## src/rtl/add32.sv

```systemverilog
// add32: registered carry-lookahead adder with carry, signed-overflow and zero flags.
//
// Ports:
//   clk        rising-edge clock
//   rst        synchronous active-high reset; clears every output and wins over in_valid
//   in_valid   in1/in2 hold operands this cycle
//   in1, in2   WIDTH-bit operands
//   out_valid  Out and the flags carry a fresh result (one cycle after in_valid)
//   Out        registered sum, in1 + in2 mod 2^WIDTH
//   carry_out  unsigned carry out of the MSB
//   overflow   signed overflow: equal operand signs, different sum sign
//   zero       registered sum equals 0

module add32_cla4 (
    input  logic [3:0] i_a,
    input  logic [3:0] i_b,
    input  logic       i_ci,
    output logic [3:0] o_s,
    output logic       o_gg,
    output logic       o_gp
);
    logic [3:0] w_g;
    logic [3:0] w_p;
    logic [3:0] w_c;

    assign w_g = i_a & i_b;
    assign w_p = i_a ^ i_b;

    // All in-group carries come straight from g/p and the group carry-in.
    assign w_c[0] = i_ci;
    assign w_c[1] = w_g[0] | (w_p[0] & i_ci);
    assign w_c[2] = w_g[1] | (w_p[1] & w_g[0]) | (w_p[1] & w_p[0] & i_ci);
    assign w_c[3] = w_g[2] | (w_p[2] & w_g[1]) | (w_p[2] & w_p[1] & w_g[0])
                  | (w_p[2] & w_p[1] & w_p[0] & i_ci);

    assign o_s  = w_p ^ w_c;
    assign o_gg = w_g[3] | (w_p[3] & w_g[2]) | (w_p[3] & w_p[2] & w_g[1])
                | (w_p[3] & w_p[2] & w_p[1] & w_g[0]);
    assign o_gp = &w_p;
endmodule

module add32 #(
    parameter int WIDTH = 32
) (
    input  logic             clk,
    input  logic             rst,
    input  logic             in_valid,
    input  logic [WIDTH-1:0] in1,
    input  logic [WIDTH-1:0] in2,
    output logic             out_valid,
    output logic [WIDTH-1:0] Out,
    output logic             carry_out,
    output logic             overflow,
    output logic             zero
);
    localparam int NG = WIDTH / 4;

    if (WIDTH % 4 != 0) begin : g_bad_width
        $error("add32: WIDTH must be a multiple of 4");
    end

    logic [NG-1:0]    w_gg;
    logic [NG-1:0]    w_gp;
    logic [NG:0]      w_c;
    logic [WIDTH-1:0] w_sum;
    logic             w_ovf;

    logic             r_valid;
    logic [WIDTH-1:0] r_sum;
    logic             r_carry;
    logic             r_ovf;
    logic             r_zero;

    // Second-level lookahead: each group carry is a flat sum-of-products of
    // the group generate/propagate terms, so no carry ripples between groups.
    function automatic logic [NG:0] lookahead(input logic [NG-1:0] gg,
                                              input logic [NG-1:0] gp,
                                              input logic          ci);
        logic [NG:0] c;
        logic        term;
        c[0] = ci;
        for (int k = 1; k <= NG; k++) begin
            term = ci;
            for (int m = 0; m < k; m++) term = term & gp[m];
            c[k] = term;
            for (int j = 0; j < k; j++) begin
                term = gg[j];
                for (int m = j + 1; m < k; m++) term = term & gp[m];
                c[k] = c[k] | term;
            end
        end
        return c;
    endfunction

    for (genvar g = 0; g < NG; g++) begin : g_grp
        add32_cla4 u_cla (
            .i_a  (in1[4*g +: 4]),
            .i_b  (in2[4*g +: 4]),
            .i_ci (w_c[g]),
            .o_s  (w_sum[4*g +: 4]),
            .o_gg (w_gg[g]),
            .o_gp (w_gp[g])
        );
    end

    assign w_c   = lookahead(w_gg, w_gp, 1'b0);
    assign w_ovf = (in1[WIDTH-1] == in2[WIDTH-1]) && (w_sum[WIDTH-1] != in1[WIDTH-1]);

    // Result and flags only load on valid input; out_valid tracks in_valid every cycle.
    always_ff @(posedge clk) begin
        if (rst) begin
            r_valid <= 1'b0;
            r_sum   <= '0;
            r_carry <= 1'b0;
            r_ovf   <= 1'b0;
            r_zero  <= 1'b0;
        end else begin
            r_valid <= in_valid;
            if (in_valid) begin
                r_sum   <= w_sum;
                r_carry <= w_c[NG];
                r_ovf   <= w_ovf;
                r_zero  <= (w_sum == '0);
            end
        end
    end

    assign out_valid = r_valid;
    assign Out       = r_sum;
    assign carry_out = r_carry;
    assign overflow  = r_ovf;
    assign zero      = r_zero;
endmodule

```

## config.mk

```make
export PLATFORM = ihp-sg13g2
export DESIGN_NAME = add32
export DESIGN_NICKNAME = d
export VERILOG_FILES = /design/src/rtl/add32.sv
export SDC_FILE = /design/constraint.sdc
export NUM_CORES = 1
export LEC_CHECK = 0
export BUFFER_PORTS_ARGS = -buffer_cell sg13g2_buf_2
export CORE_ASPECT_RATIO = 1.2
export CORE_UTILIZATION = 56
export CTS_BUF_LIST = sg13g2_buf_16
export DETAILED_ROUTE_END_ITERATION = 12
export GPL_ROUTABILITY_DRIVEN = 0
export HOLD_SLACK_MARGIN = 0.05
export PLACE_DENSITY = 0.82
export SLEW_MARGIN = 10
export SYNTH_ARGS = -nofsm -noshare
export SYNTH_HDL_FRONTEND = slang
export SYNTH_HIERARCHICAL = 1
export SYNTH_SLANG_ARGS = --single-unit
```

## constraint.sdc

```tcl
create_clock -name clk -period 3 [get_ports clk]
set_input_delay 0.6 -clock clk [delete_from_list [all_inputs] [get_ports clk]]
set_output_delay 0.6 -clock clk [all_outputs]
set_load 0.005 [all_outputs]
```

# == Yosys cells after proc, flatten, opt, wreduce, memory -nomap -nowiden ==
# Cells that the tools add are included.
# totals
regBits,36
input_bits,67
output_inout_bits,36
# classes
n_eq_ne,2
bitwise_logic,256
n_reduce_logical,9
# op_table
cell,n
$and 1x1->1,135
$or 1x1->1,97
$xor 4x4->4,16
$and 4x4->4,8
$logic_not 32->1,1
$reduce_and 4->1,7
$eq 1x1->1,1
$logic_and 1x1->1,1
$ne 1x1->1,1

# == Depth between registers and ports, before layout ==
# Gate-level depths: netlist of the first run.
# logic_depth
word_depth,22
ltp_mapped,17
ltp_nobuf,16

# == Modules after synthesis ==
# Netlist of the first run, hierarchy kept.
# by_module_without_submodules
mod,n_inst,cells_each,area_each_um2
add32_cla4,8,41,431.8
add32,1,189,3216.9

# == Least setup slack after synthesis of the first run ==
# Ideal clock, no wire load.
# synth_timing
path_type,input to register
start,input in2[1]
end,register r_zero (netlist: zero)
t_arrival_ns,2.359
required_ns,2.876
setup_slack_ns,0.517
path_stages,17
cell_sequence,buf_8 -> a21oi_1 -> nand2b_1 -> a221oi_1 -> nand2b_1 -> nand2_1 -> a21o_1 -> nand2b_1 -> a21o_1 -> a21oi_1 -> nor3_2 -> mux2_1 -> and4_1 -> nor4_2 -> and4_1 -> nand3_1 -> a21oi_1
# synth_lines
element,line_no,text
from (decl),49,"input logic [WIDTH-1:0] in2,"
$and 4x4->4 / $xor 4x4->4 (equally long branches),"26, 27",
"$and 1x1->1, on equally long branches","37, 38",
$or 1x1->1 / $and 1x1->1 (equally long branches),"37, 38",
$or 1x1->1 (*),38,| (w_p[3] & w_p[2] & w_p[1] & w_g[0]);
named net w_c[1],64,logic [NG:0] w_c;
$and 1x1->1 (*) (3 in series),88,for (int m = j + 1; m < k; m++) term = term & gp[m];
$or 1x1->1 (*) (3 in series),89,c[k] = c[k] | term;
named net w_c[4],64,
"$and 1x1->1, on equally long branches","31, 32, 34",
"$or 1x1->1, on equally long branches","31, 32, 34",
$xor 4x4->4 (*),36,assign o_s = w_p ^ w_c;
$logic_not 32->1 (*),123,r_zero <= (w_sum == '0);
to (signal assigned),123,
to (decl),72,logic r_zero;
# The timed path passes the listed nets; every way through them passes the cells marked *.
# A chain may end at the register's enable or synchronous reset.

# == Final worst setup path of the first run ==
# layout_timing
start,input in1[0]
end,register r_zero (netlist: zero)
# layout_between
elab_chain_cells,19
# layout_rtl
element,line_no,text
from (decl),48,"input logic [WIDTH-1:0] in1,"
$and 4x4->4,26,assign w_g = i_a & i_b;
$and 1x1->1,38,
$or 1x1->1,38,
named net w_c[1],64,
$and 1x1->1 (6 in series),88,
$or 1x1->1 (6 in series),89,
named net w_c[7],64,
$and 1x1->1,34,| (w_p[2] & w_p[1] & w_p[0] & i_ci);
$or 1x1->1,34,
$xor 4x4->4,36,
named net w_sum[31],65,logic [WIDTH-1:0] w_sum;
$logic_not 32->1,123,
# The timed path passes the listed nets, and every way through them passes these cells.

==> results.ini, run 1 <==
[synthesis]
yosys_warnings=11
synth_cells=516
syn-cell-area_sq_um=6660
avgSynthCellArea_sq_um=12.9

[timing]
report.final.slew_viol_count=0
hold_viol_final=0
max-slew-margin-rel_pct=87.9
min_period_ns=2.66
setup_viol=0
tns_ns=0
fmax_ghz=0.376
rsz0062_at_grt=no
worstMarginPinSlew_ns=0.304
drv_fanout=0
skew_ns=0
timing.final.crit_share_pct=88.7

[route]
wl_metal3_microns=5710
via_per_inst=5.78
drt_iter0_markers=272
wl_metal4_microns=552
metal2_length_microns=7860
wl_per_cell_microns=20.9
detailroute.via_count=3904
drc=0
antenna_left=0
drt_wl_total_microns=14100
drt-pass1-iter-count=4

[pwr]
ir_drop_mv=3.63
power_density_nw_per_um2=212
leakage_nw=256

[clock_network]
clkTransAtPathRegs_ns=0.02
worstSkewPairLatency_ns=0.16
cts_max_path_buffers=2
post_cts_resized=0
ctsHoldBuffers=0
tritoncts=built
cts_sinks=36
cts_setup_buffers=0
root_buffer=buf_16
h-tree-depth=3
cts_buffers=9

[critical_path]
arrival_ns=2.70
max_stage_delay_ns=0.20
path_buf_inv=1
r2r-start=overflow
crit_family=simple AND/OR/NAND/NOR gates
crit_type=in2reg
crit_slowest_cell=mux2_1
worstSetupEndpointType=flip-flop
crit_chain=buf_2, a21oi_1, nand2b_1, a221oi_1, nand2b_1, nand2_1, a21o_1, a22oi_1, a21oi_1, nor3_2, mux2_1, and4_1, nor4_2, and4_1, nand3_1, a21oi_1
cp-start-kind=input port
crit_path_start=in1[0]
cp_max_fo=5
cpMostUsedCell=a21oi_1
required_ns=3.03

[die]
start_util_pct=57.5
rows=31
ios=103
dieWidth_microns=135
tap_cells=0
core_area_sq_um=11600
die-area_sq_um=20800
chipHeight_microns=154

[finish]
multi_input_area_sq_um=4480
syn_to_final_growth_pct=22.6
regArea_sq_um=1760
fin_util_pct=70.5
diodes=0
fillers=604
drive_above_1_share_pct=18.7
nNetsFinal=740
final_area_sq_um=8170

[grt]
grt_start_max_net_pins=9
grt_pass1_wl_microns=22700
grt_overflow=0
antenna_found_initial=0
grt_pass1_vias=3802
gr-usage-all-layers_pct=9.29

[place]
port_buffers=102
dpl.hpwl_microns=11700
place_area_sq_um=7740

[min_path]
hold_class=reg2reg
hp-start=Out[1]

[job]
cap_violations=0

[outcome]
status=finished clean

## per-stage QoR
step	instances	total power, mW	worst slack, ns	hold slack, ns
after floorplan	553	0.990	0.517	0.283
after global placement	662	1.11	0.259	0.292
after detailed placement	662	1.13	0.191	0.296
after CTS	675	1.74	0.351	0.303
after global routing	675	1.81	0.130	0.323
final	675	1.73	0.339	0.304
## registers in the layout (all words and copies together), names as in the netlist
name / count
overflow: 1
carry_out: 1
out_valid: 1
Out: 32
zero: 1
## placed cells by master (no fill, tap or decap), types with 25 or more instances in the layout
cell and n:
a21oi_1 107, buf_1 27, buf_2 102, dfrbpq_1 36, nand2_1 51, nand2b_1 60, nand3_1 25, nor2_1 68
tiehi 36, xnor2_1 48
## per-layer routing
layer / vias up / share of wire, % / GRT usage, %
Metal1: 2075 / - / -
Metal2: 1733 / 56 / 25.2
Metal3: 96 / 40 / 13.0
Metal4: 0 / 3.9 / 0.289
Metal5: - / 0 / 0
## worst paths after layout
check        depth (start not counted)  slack, ns       end
min reg2reg                          2       0.30    Out[1]
max reg2reg                          3       2.47  overflow
min                                  2       0.30    Out[1]
max                                 16       0.34      zero
## worst register-to-register path, stage delays in order, from the launching register on
cell	delay (ns)
dfrbpq_1	0.19
nor2_1	0.04
a21oi_1	0.07
nor2b_1	0.11
## area by class of cell
| type | count | share of cell area, % |
|---|---|---|
| clock buffers | 9 | 5.00 |
| tie cells | 39 | 3.47 |
| flip-flops and latches | 36 | 21.6 |
| multi-input cells | 441 | 54.8 |
| clock inverters | 4 | 0.267 |
| repair buffers | 129 | 13.7 |
| inverters | 17 | 1.13 |
## where the power goes
| part | internal [mW] | total (mW) | switching [mW] |
|---|---|---|---|
| Clock | 0.439 | 0.610 | 0.171 |
| Combinational | 0.179 | 0.402 | 0.222 |
| Sequential | 0.706 | 0.721 | 0.0149 |
| Total | 1.32 | 1.73 | 0.408 |
Note: power is estimated with default switching activity, not from simulation.
==> inputs of run 2 (changes only) <==
==> config.mk (replaced) <==
export PLATFORM = ihp-sg13g2
export DESIGN_NAME = add32
export DESIGN_NICKNAME = d
export VERILOG_FILES = /design/src/rtl/add32.sv
export SDC_FILE = /design/constraint.sdc
export NUM_CORES = 1
export LEC_CHECK = 0
export ABC_CLOCK_PERIOD_IN_PS = 3000
export BUFFER_PORTS_ARGS = -buffer_cell sg13g2_buf_2
export CORE_ASPECT_RATIO = 1.2
export CORE_UTILIZATION = 30
export CTS_BUF_LIST = sg13g2_buf_16
export DETAILED_ROUTE_END_ITERATION = 12
export GPL_ROUTABILITY_DRIVEN = 0
export HOLD_SLACK_MARGIN = 0.05
export SLEW_MARGIN = 10
export SYNTH_ARGS = -nofsm -noshare
export SYNTH_HDL_FRONTEND = slang
export SYNTH_SLANG_ARGS = --single-unit
==> run 2 against run 1 <==
  * Fmax is 1.8% lower
  * Non-clock buffer count fell by 7
  * Power up 0.24%
  * Clock power is 1% lower
  * Register-to-register slack hardly changed
  * Utilization down 33 points
  * Clock skew unchanged
  * Sequential power hardly changed
  * Die area up 60%
==> results.ini, run 2 <==
[pwr]
power_density_nw_per_um2=219  ; +3.1%
ir_drop_mv=3.23  ; -11%
p_int_mw=1.33  ; +0.38%
power_mw=1.74  ; +0.24%
p_seq_share_pct=41.6  ; about the same
swShare_pct=23.4  ; -0.14 points
p_comb_share_pct=23.7  ; +0.5 points
clkPwrFrac_pct=34.7  ; -0.5 points
leakage_nw=864  ; +240%
switching_power_mw=0.406  ; -0.36%

[synthesis]
synth_top_area_share_pct=27.2
synth_cell_types=39
synth-seq-cells=36
avgSynthCellArea_sq_um=13.0  ; +0.79%
synth_cells=499  ; -3.3%
yosys.area.top_type=dfrbpq_1
synth.most_common_cell=nor2_1
synthTopCellsByCount=nor2_1, a21oi_1, o21ai_1
yosys_warnings=1  ; -10
ys_top_cells_by_area=dfrbpq_1, nor2_1, xnor2_1, xor2_1, a21oi_1
syn-cell-area_sq_um=6490  ; -2.5%
ys_seq_area_share_pct=27.2
ys.flop_type=dfrbpq_1

[finish]
fin_util_pct=37.3  ; -33 points
drive_above_1_share_pct=19.8  ; +1.2 points
nNetsFinal=705  ; -4.7%
largest_register_ffs=32  ; unchanged
layout_commonest_cell=buf_2
diodes=0  ; unchanged
fillers=1429  ; +140%
final_cell_mix=buf_2, nor2_1, a21oi_1, o21ai_1
syn_to_final_growth_pct=22.3

[grt]
grt_pass1_wl_microns=24300  ; +6.9%
grt_start_max_net_pins=9  ; unchanged
antenna_found_initial=0  ; unchanged
grt_overflow=0  ; unchanged
gr-usage-all-layers_pct=6.37  ; -2.9 points
grt_pass1_vias=3714  ; -2.3%

[critical_path]
endpoint=zero
worstSetupEndpointType=flip-flop
r2r-start=Out[31]
required_ns=3.04  ; about the same
arrival_ns=2.75  ; +0.05 ns
cp_max_fo=6  ; +1
reg2reg_to=Out[31]
crit_path_start=in1[0]
crit_type=in2reg
cp-start-kind=input port
reg2regPathDepth=3  ; unchanged
reg2reg_setup_slack_ns=2.46  ; about the same

[timing]
setup_viol=0  ; unchanged
max-slew-margin-rel_pct=83.7  ; -4.2 points
skew_ns=0  ; unchanged
min_period_ns=2.71  ; +0.0487 ns
report.final.slew_viol_count=0  ; unchanged
timing.final.crit_share_pct=90.3  ; +1.6 points
drv_fanout=0  ; unchanged
rsz0062_at_grt=no
tns_ns=0  ; unchanged
setup_slack_ns=0.290  ; -0.0487 ns
fmax_ghz=0.369  ; -1.8%
fin_hold_ws_ns=0.302  ; -0.00202 ns
hold_viol_final=0  ; unchanged
worstMarginPinSlew_ns=0.410  ; +0.105 ns

[clock_network]
cts_buffers=9  ; unchanged
cts_sinks=36  ; unchanged
cts_setup_buffers=0  ; unchanged
cts_max_path_buffers=2  ; unchanged
tritoncts=built
root_buffer=buf_16
worstSkewPairLatency_ns=0.16  ; about the same
h-tree-depth=3  ; unchanged
clkTransAtPathRegs_ns=0.02  ; about the same
ctsHoldBuffers=0  ; unchanged
post_cts_resized=0  ; unchanged

[die]
rows=42  ; +35%
ios=103  ; unchanged
chipHeight_microns=196  ; +27%
die-area_sq_um=33200  ; +60%
dieWidth_microns=169  ; +26%
tap_cells=0  ; unchanged
core_area_sq_um=21300  ; +83%
start_util_pct=30.5  ; -27 points

[place]
dpl.hpwl_microns=13400  ; +15%
port_buffers=102  ; unchanged
pre_cts_slack_ns=0.112  ; -0.0789 ns

[route]
wl_per_cell_microns=24.4  ; +17%
drt_iter0_markers=192  ; -29%
via_per_inst=5.77  ; -0.23%
drt_wl_total_microns=15600  ; +11%
drt-pass1-iter-count=4  ; unchanged
antenna_left=0  ; unchanged
drc=0  ; unchanged
detailroute.via_count=3693  ; -5.4%

[min_path]
hold_class=reg2reg
hp-start=Out[25]
hold_depth=2  ; unchanged

[outcome]
status=finished clean

[job]
cap_violations=0  ; unchanged

-- run 2: per-layer routing --
| metal | share of wire [%] | GRT usage (%) | wire (microns) |
|---|---|---|---|
| Metal4 | 1.8 | 0 | 274 |
| Metal5 | 0 | 0 | 0 |
| Metal2 | 59 | 17.5 | 9190 |
| Metal3 | 39 | 8.90 | 6140 |
-- run 2: how the worst min path moves through the flow --
| stage | to |
|---|---|
| 2_1_floorplan | Out[25] |
| 3_3_place_gp | Out[25] |
| 3_5_place_dp | Out[28] |
| 4_1_cts | Out[28] |
| 5_1_grt | Out[25] |
| 6_report | Out[25] |
-- run 2: cell type report --
class / instances / area (sq um) / area share, %
tie: 36 / 261 / 3.29
clock buffer: 9 / 408 / 5.14
timing repair buffer: 122 / 1070 / 13.5
multi-input combinational: 415 / 4310 / 54.3
sequential: 36 / 1760 / 22.2
clock inverter: 4 / 21.8 / 0.274
inverter: 18 / 99.8 / 1.26
-- run 2: kinds of logic (layout without fill, tap and decap cells) --
group | after synthesis | after routing | synth area share [%]
simple gates | 231 | 231 | 31.9
compound gates | 114 | 114 | 18.3
xor+xnor | 61 | 61 | 13.6
buf+inv | 47 | 153 | 6.26
flops | 36 | 36 | 27.2
mux | 9 | 9 | 2.57
other cells | 1 | 36 | 0.112
-- run 2: through the flow --
stage          area, sq um  instances
3_3_place_gp          7510        627
5_1_grt               7940        640
2_1_floorplan         6750        534
4_1_cts               7940        640
6_report              7940        640
3_5_place_dp          7510        627
-- run 2: critical path: stages --
cell and delay (ns):
buf_2 0.09, a21o_2 0.12, a221oi_1 0.11, or4_2 0.30, a221oi_1 0.18, buf_1 0.16
nor4_1 0.08, nor4_2 0.21, xor2_1 0.22, nand3_1 0.14, nor4_2 0.11, nand4_1 0.14
nor4_1 0.15, a21o_1 0.13
-- run 2: power groups by stage --
stage	sequential (mW)	combinational [mW]	clock [mW]
5_1_grt	0.727	0.461	0.632
4_1_cts	0.724	0.412	0.615
2_1_floorplan	0.724	0.271	0
6_report	0.723	0.411	0.603
3_5_place_dp	0.728	0.410	0
3_3_place_gp	0.727	0.402	0
==> inputs of run 3 (changes only) <==
--- a/config.mk
+++ b/config.mk
@@ -13,6 +13,7 @@
 export DETAILED_ROUTE_END_ITERATION = 12
 export GPL_ROUTABILITY_DRIVEN = 0
 export HOLD_SLACK_MARGIN = 0.05
+export PLACE_DENSITY_LB_ADDON = 0.2
 export SLEW_MARGIN = 10
 export SYNTH_ARGS = -nofsm -noshare
 export SYNTH_HDL_FRONTEND = slang
==> run 3 against run 2 <==
  * Clock skew unchanged
  * Setup slack worse by 0.026 ns
  * Cell area unchanged
  * Clock-buffer cell count is the same
  * Flip-flop and latch count did not move
  * Largest cell class unchanged
  * Routed wire length is 0.40% higher
  * Register-to-register slack hardly changed
  * Clock power grew 1%
==> results.ini, run 3 (synthesis gave the netlist of run 2 again) <==
[outcome]
status=finished clean

[route]
via_per_inst=5.67  ; -1.8%
detailroute.via_count=3627  ; -1.8%
drt_iter0_markers=125  ; -35%
drc=0  ; unchanged
wl_per_cell_microns=24.5  ; +0.40%
drt_wl_total_microns=15700  ; +0.40%
antenna_left=0  ; unchanged
drt-pass1-iter-count=4  ; unchanged

[grt]
grt_start_max_net_pins=9  ; unchanged
grt_pass1_wl_microns=24500  ; +0.89%
grt_pass1_vias=3781  ; +1.8%
grt_overflow=0  ; unchanged
gr-usage-all-layers_pct=6.44  ; +0.071 points
antenna_found_initial=0  ; unchanged

[timing]
drv_fanout=0  ; unchanged
skew_ns=0  ; unchanged
timing.final.crit_share_pct=91.2  ; +0.88 points
hold_viol_final=0  ; unchanged
rsz0062_at_grt=no
worstMarginPinSlew_ns=0.412  ; +0.00215 ns
setup_slack_ns=0.264  ; -0.0264 ns
report.final.slew_viol_count=0  ; unchanged
tns_ns=0  ; unchanged
setup_viol=0  ; unchanged
max-slew-margin-rel_pct=83.6  ; -0.086 points
min_period_ns=2.74  ; +0.0264 ns
fmax_ghz=0.365  ; -0.96%

[place]
dpl.hpwl_microns=13600  ; +1.2%
port_buffers=102  ; unchanged
dp_cells=627  ; unchanged
pre_cts_slack_ns=0.101  ; -0.0104 ns
place_area_sq_um=7510  ; unchanged

[pwr]
power_mw=1.74  ; +0.45%
swShare_pct=23.7  ; +0.32 points
ir_drop_mv=2.68  ; -17%
p_int_mw=1.33  ; about the same
leakage_nw=856  ; -1.0%
power_density_nw_per_um2=220  ; +0.45%
switching_power_mw=0.414  ; +1.8%
clkPwrFrac_pct=35.0  ; +0.3 points
p_seq_share_pct=41.4  ; -0.2 points
p_comb_share_pct=23.6  ; about the same

[critical_path]
cp-start-kind=input port
cp_max_fo=6  ; unchanged
arrival_ns=2.78  ; +0.03 ns
required_ns=3.04  ; about the same
max_stage_delay_ns=0.30  ; about the same
crit_type=in2reg
worstSetupEndpointType=flip-flop
crit_chain=buf_2, and3_1, a221oi_1, or4_2, a221oi_1, buf_1, nor4_1, nor4_2, xor2_1, nand3_1, nor4_2, nand4_1, nor4_1, a21o_1
crit_slowest_cell=or4_2

[finish]
final_area_sq_um=7940  ; unchanged
syn_to_final_growth_pct=22.3  ; unchanged
fillers=1462  ; +2.3%
layout.cells.non_filler=640  ; unchanged
drive_above_1_share_pct=19.8  ; unchanged
final_cell_mix=buf_2, nor2_1, a21oi_1, o21ai_1
largest_register_ffs=32  ; unchanged
layout_commonest_cell=buf_2
diodes=0  ; unchanged
nNetsFinal=705  ; unchanged

[clock_network]
cts_buffers=9  ; unchanged
post_cts_resized=0  ; unchanged
clkTransAtPathRegs_ns=0.02  ; about the same
root_buffer=buf_16
cts_sinks=36  ; unchanged
cts_setup_buffers=0  ; unchanged
tritoncts=built
ctsHoldBuffers=0  ; unchanged
cts_max_path_buffers=2  ; unchanged
h-tree-depth=3  ; unchanged
worstSkewPairLatency_ns=0.16  ; about the same

[job]
cap_violations=0  ; unchanged

[die]
rows=42  ; unchanged
die-area_sq_um=33200  ; unchanged
core_area_sq_um=21300  ; unchanged
ios=103  ; unchanged
start_util_pct=30.5  ; unchanged
dieWidth_microns=169  ; unchanged
chipHeight_microns=196  ; unchanged
tap_cells=0  ; unchanged

[min_path]
hold_class=reg2reg

run 3: cell counts in the layout (fill, tap and decap cells not counted):
No cell type changed its count.
run 3: metrics by stage:
step	utilization (%)	hold WS (ns)
floorplan	-	0.287
global placement	35.3	0.295
detailed placement	35.3	0.301
CTS	37.3	0.307
global route	37.3	0.334
finish	37.3	0.301
run 3: routing by layer:
layer   vias to the layer above  GRT usage, %  routed length [microns]  share of wire (%)
Metal5                        -             0                        0                  0
Metal4                        0             0                      166                1.1
Metal3                       39          9.57                     6390                 41
Metal2                     1610          17.0                     9110                 58
Metal1                     1978             -                        -                  -
run 3: worst paths after layout:
check           from  endpoint  slack, ns  cells past startpoint
max reg2reg  Out[21]   Out[21]       2.47                      3
min          Out[25]   Out[25]       0.30                      2
max           in2[0]      zero       0.26                     14
min reg2reg  Out[25]   Out[25]       0.30                      2
run 3: area by class of cell:
| type | count | area (sq um) | share of cell area [%] |
|---|---|---|---|
| clock buffers | 9 | 408 | 5.14 |
| multi-input cells | 415 | 4310 | 54.3 |
| clock inverters | 4 | 21.8 | 0.274 |
| inverters | 18 | 99.8 | 1.26 |
| flip-flops and latches | 36 | 1760 | 22.2 |
| tie cells | 36 | 261 | 3.29 |
| repair buffers | 122 | 1070 | 13.5 |
run 3: worst max-delay path: cells and delay by family:
| family | cells | cell delay [ns] |
|---|---|---|
| AOI/OAI and AO/OA | 3 | 0.38 |
| xor gates and xnor gates | 1 | 0.24 |
| buffers and inverters | 2 | 0.23 |
| and+or+nand+nor | 8 | 1.32 |
run 3: power by group through the flow:
stage                     Clock, mW  Sequential, mW  Combinational, mW
final                         0.611           0.723              0.412
after CTS                     0.624           0.724              0.416
after floorplan                   0           0.724              0.271
after global placement            0           0.728              0.407
after detailed placement          0           0.728              0.414
after global routing          0.645           0.727              0.462
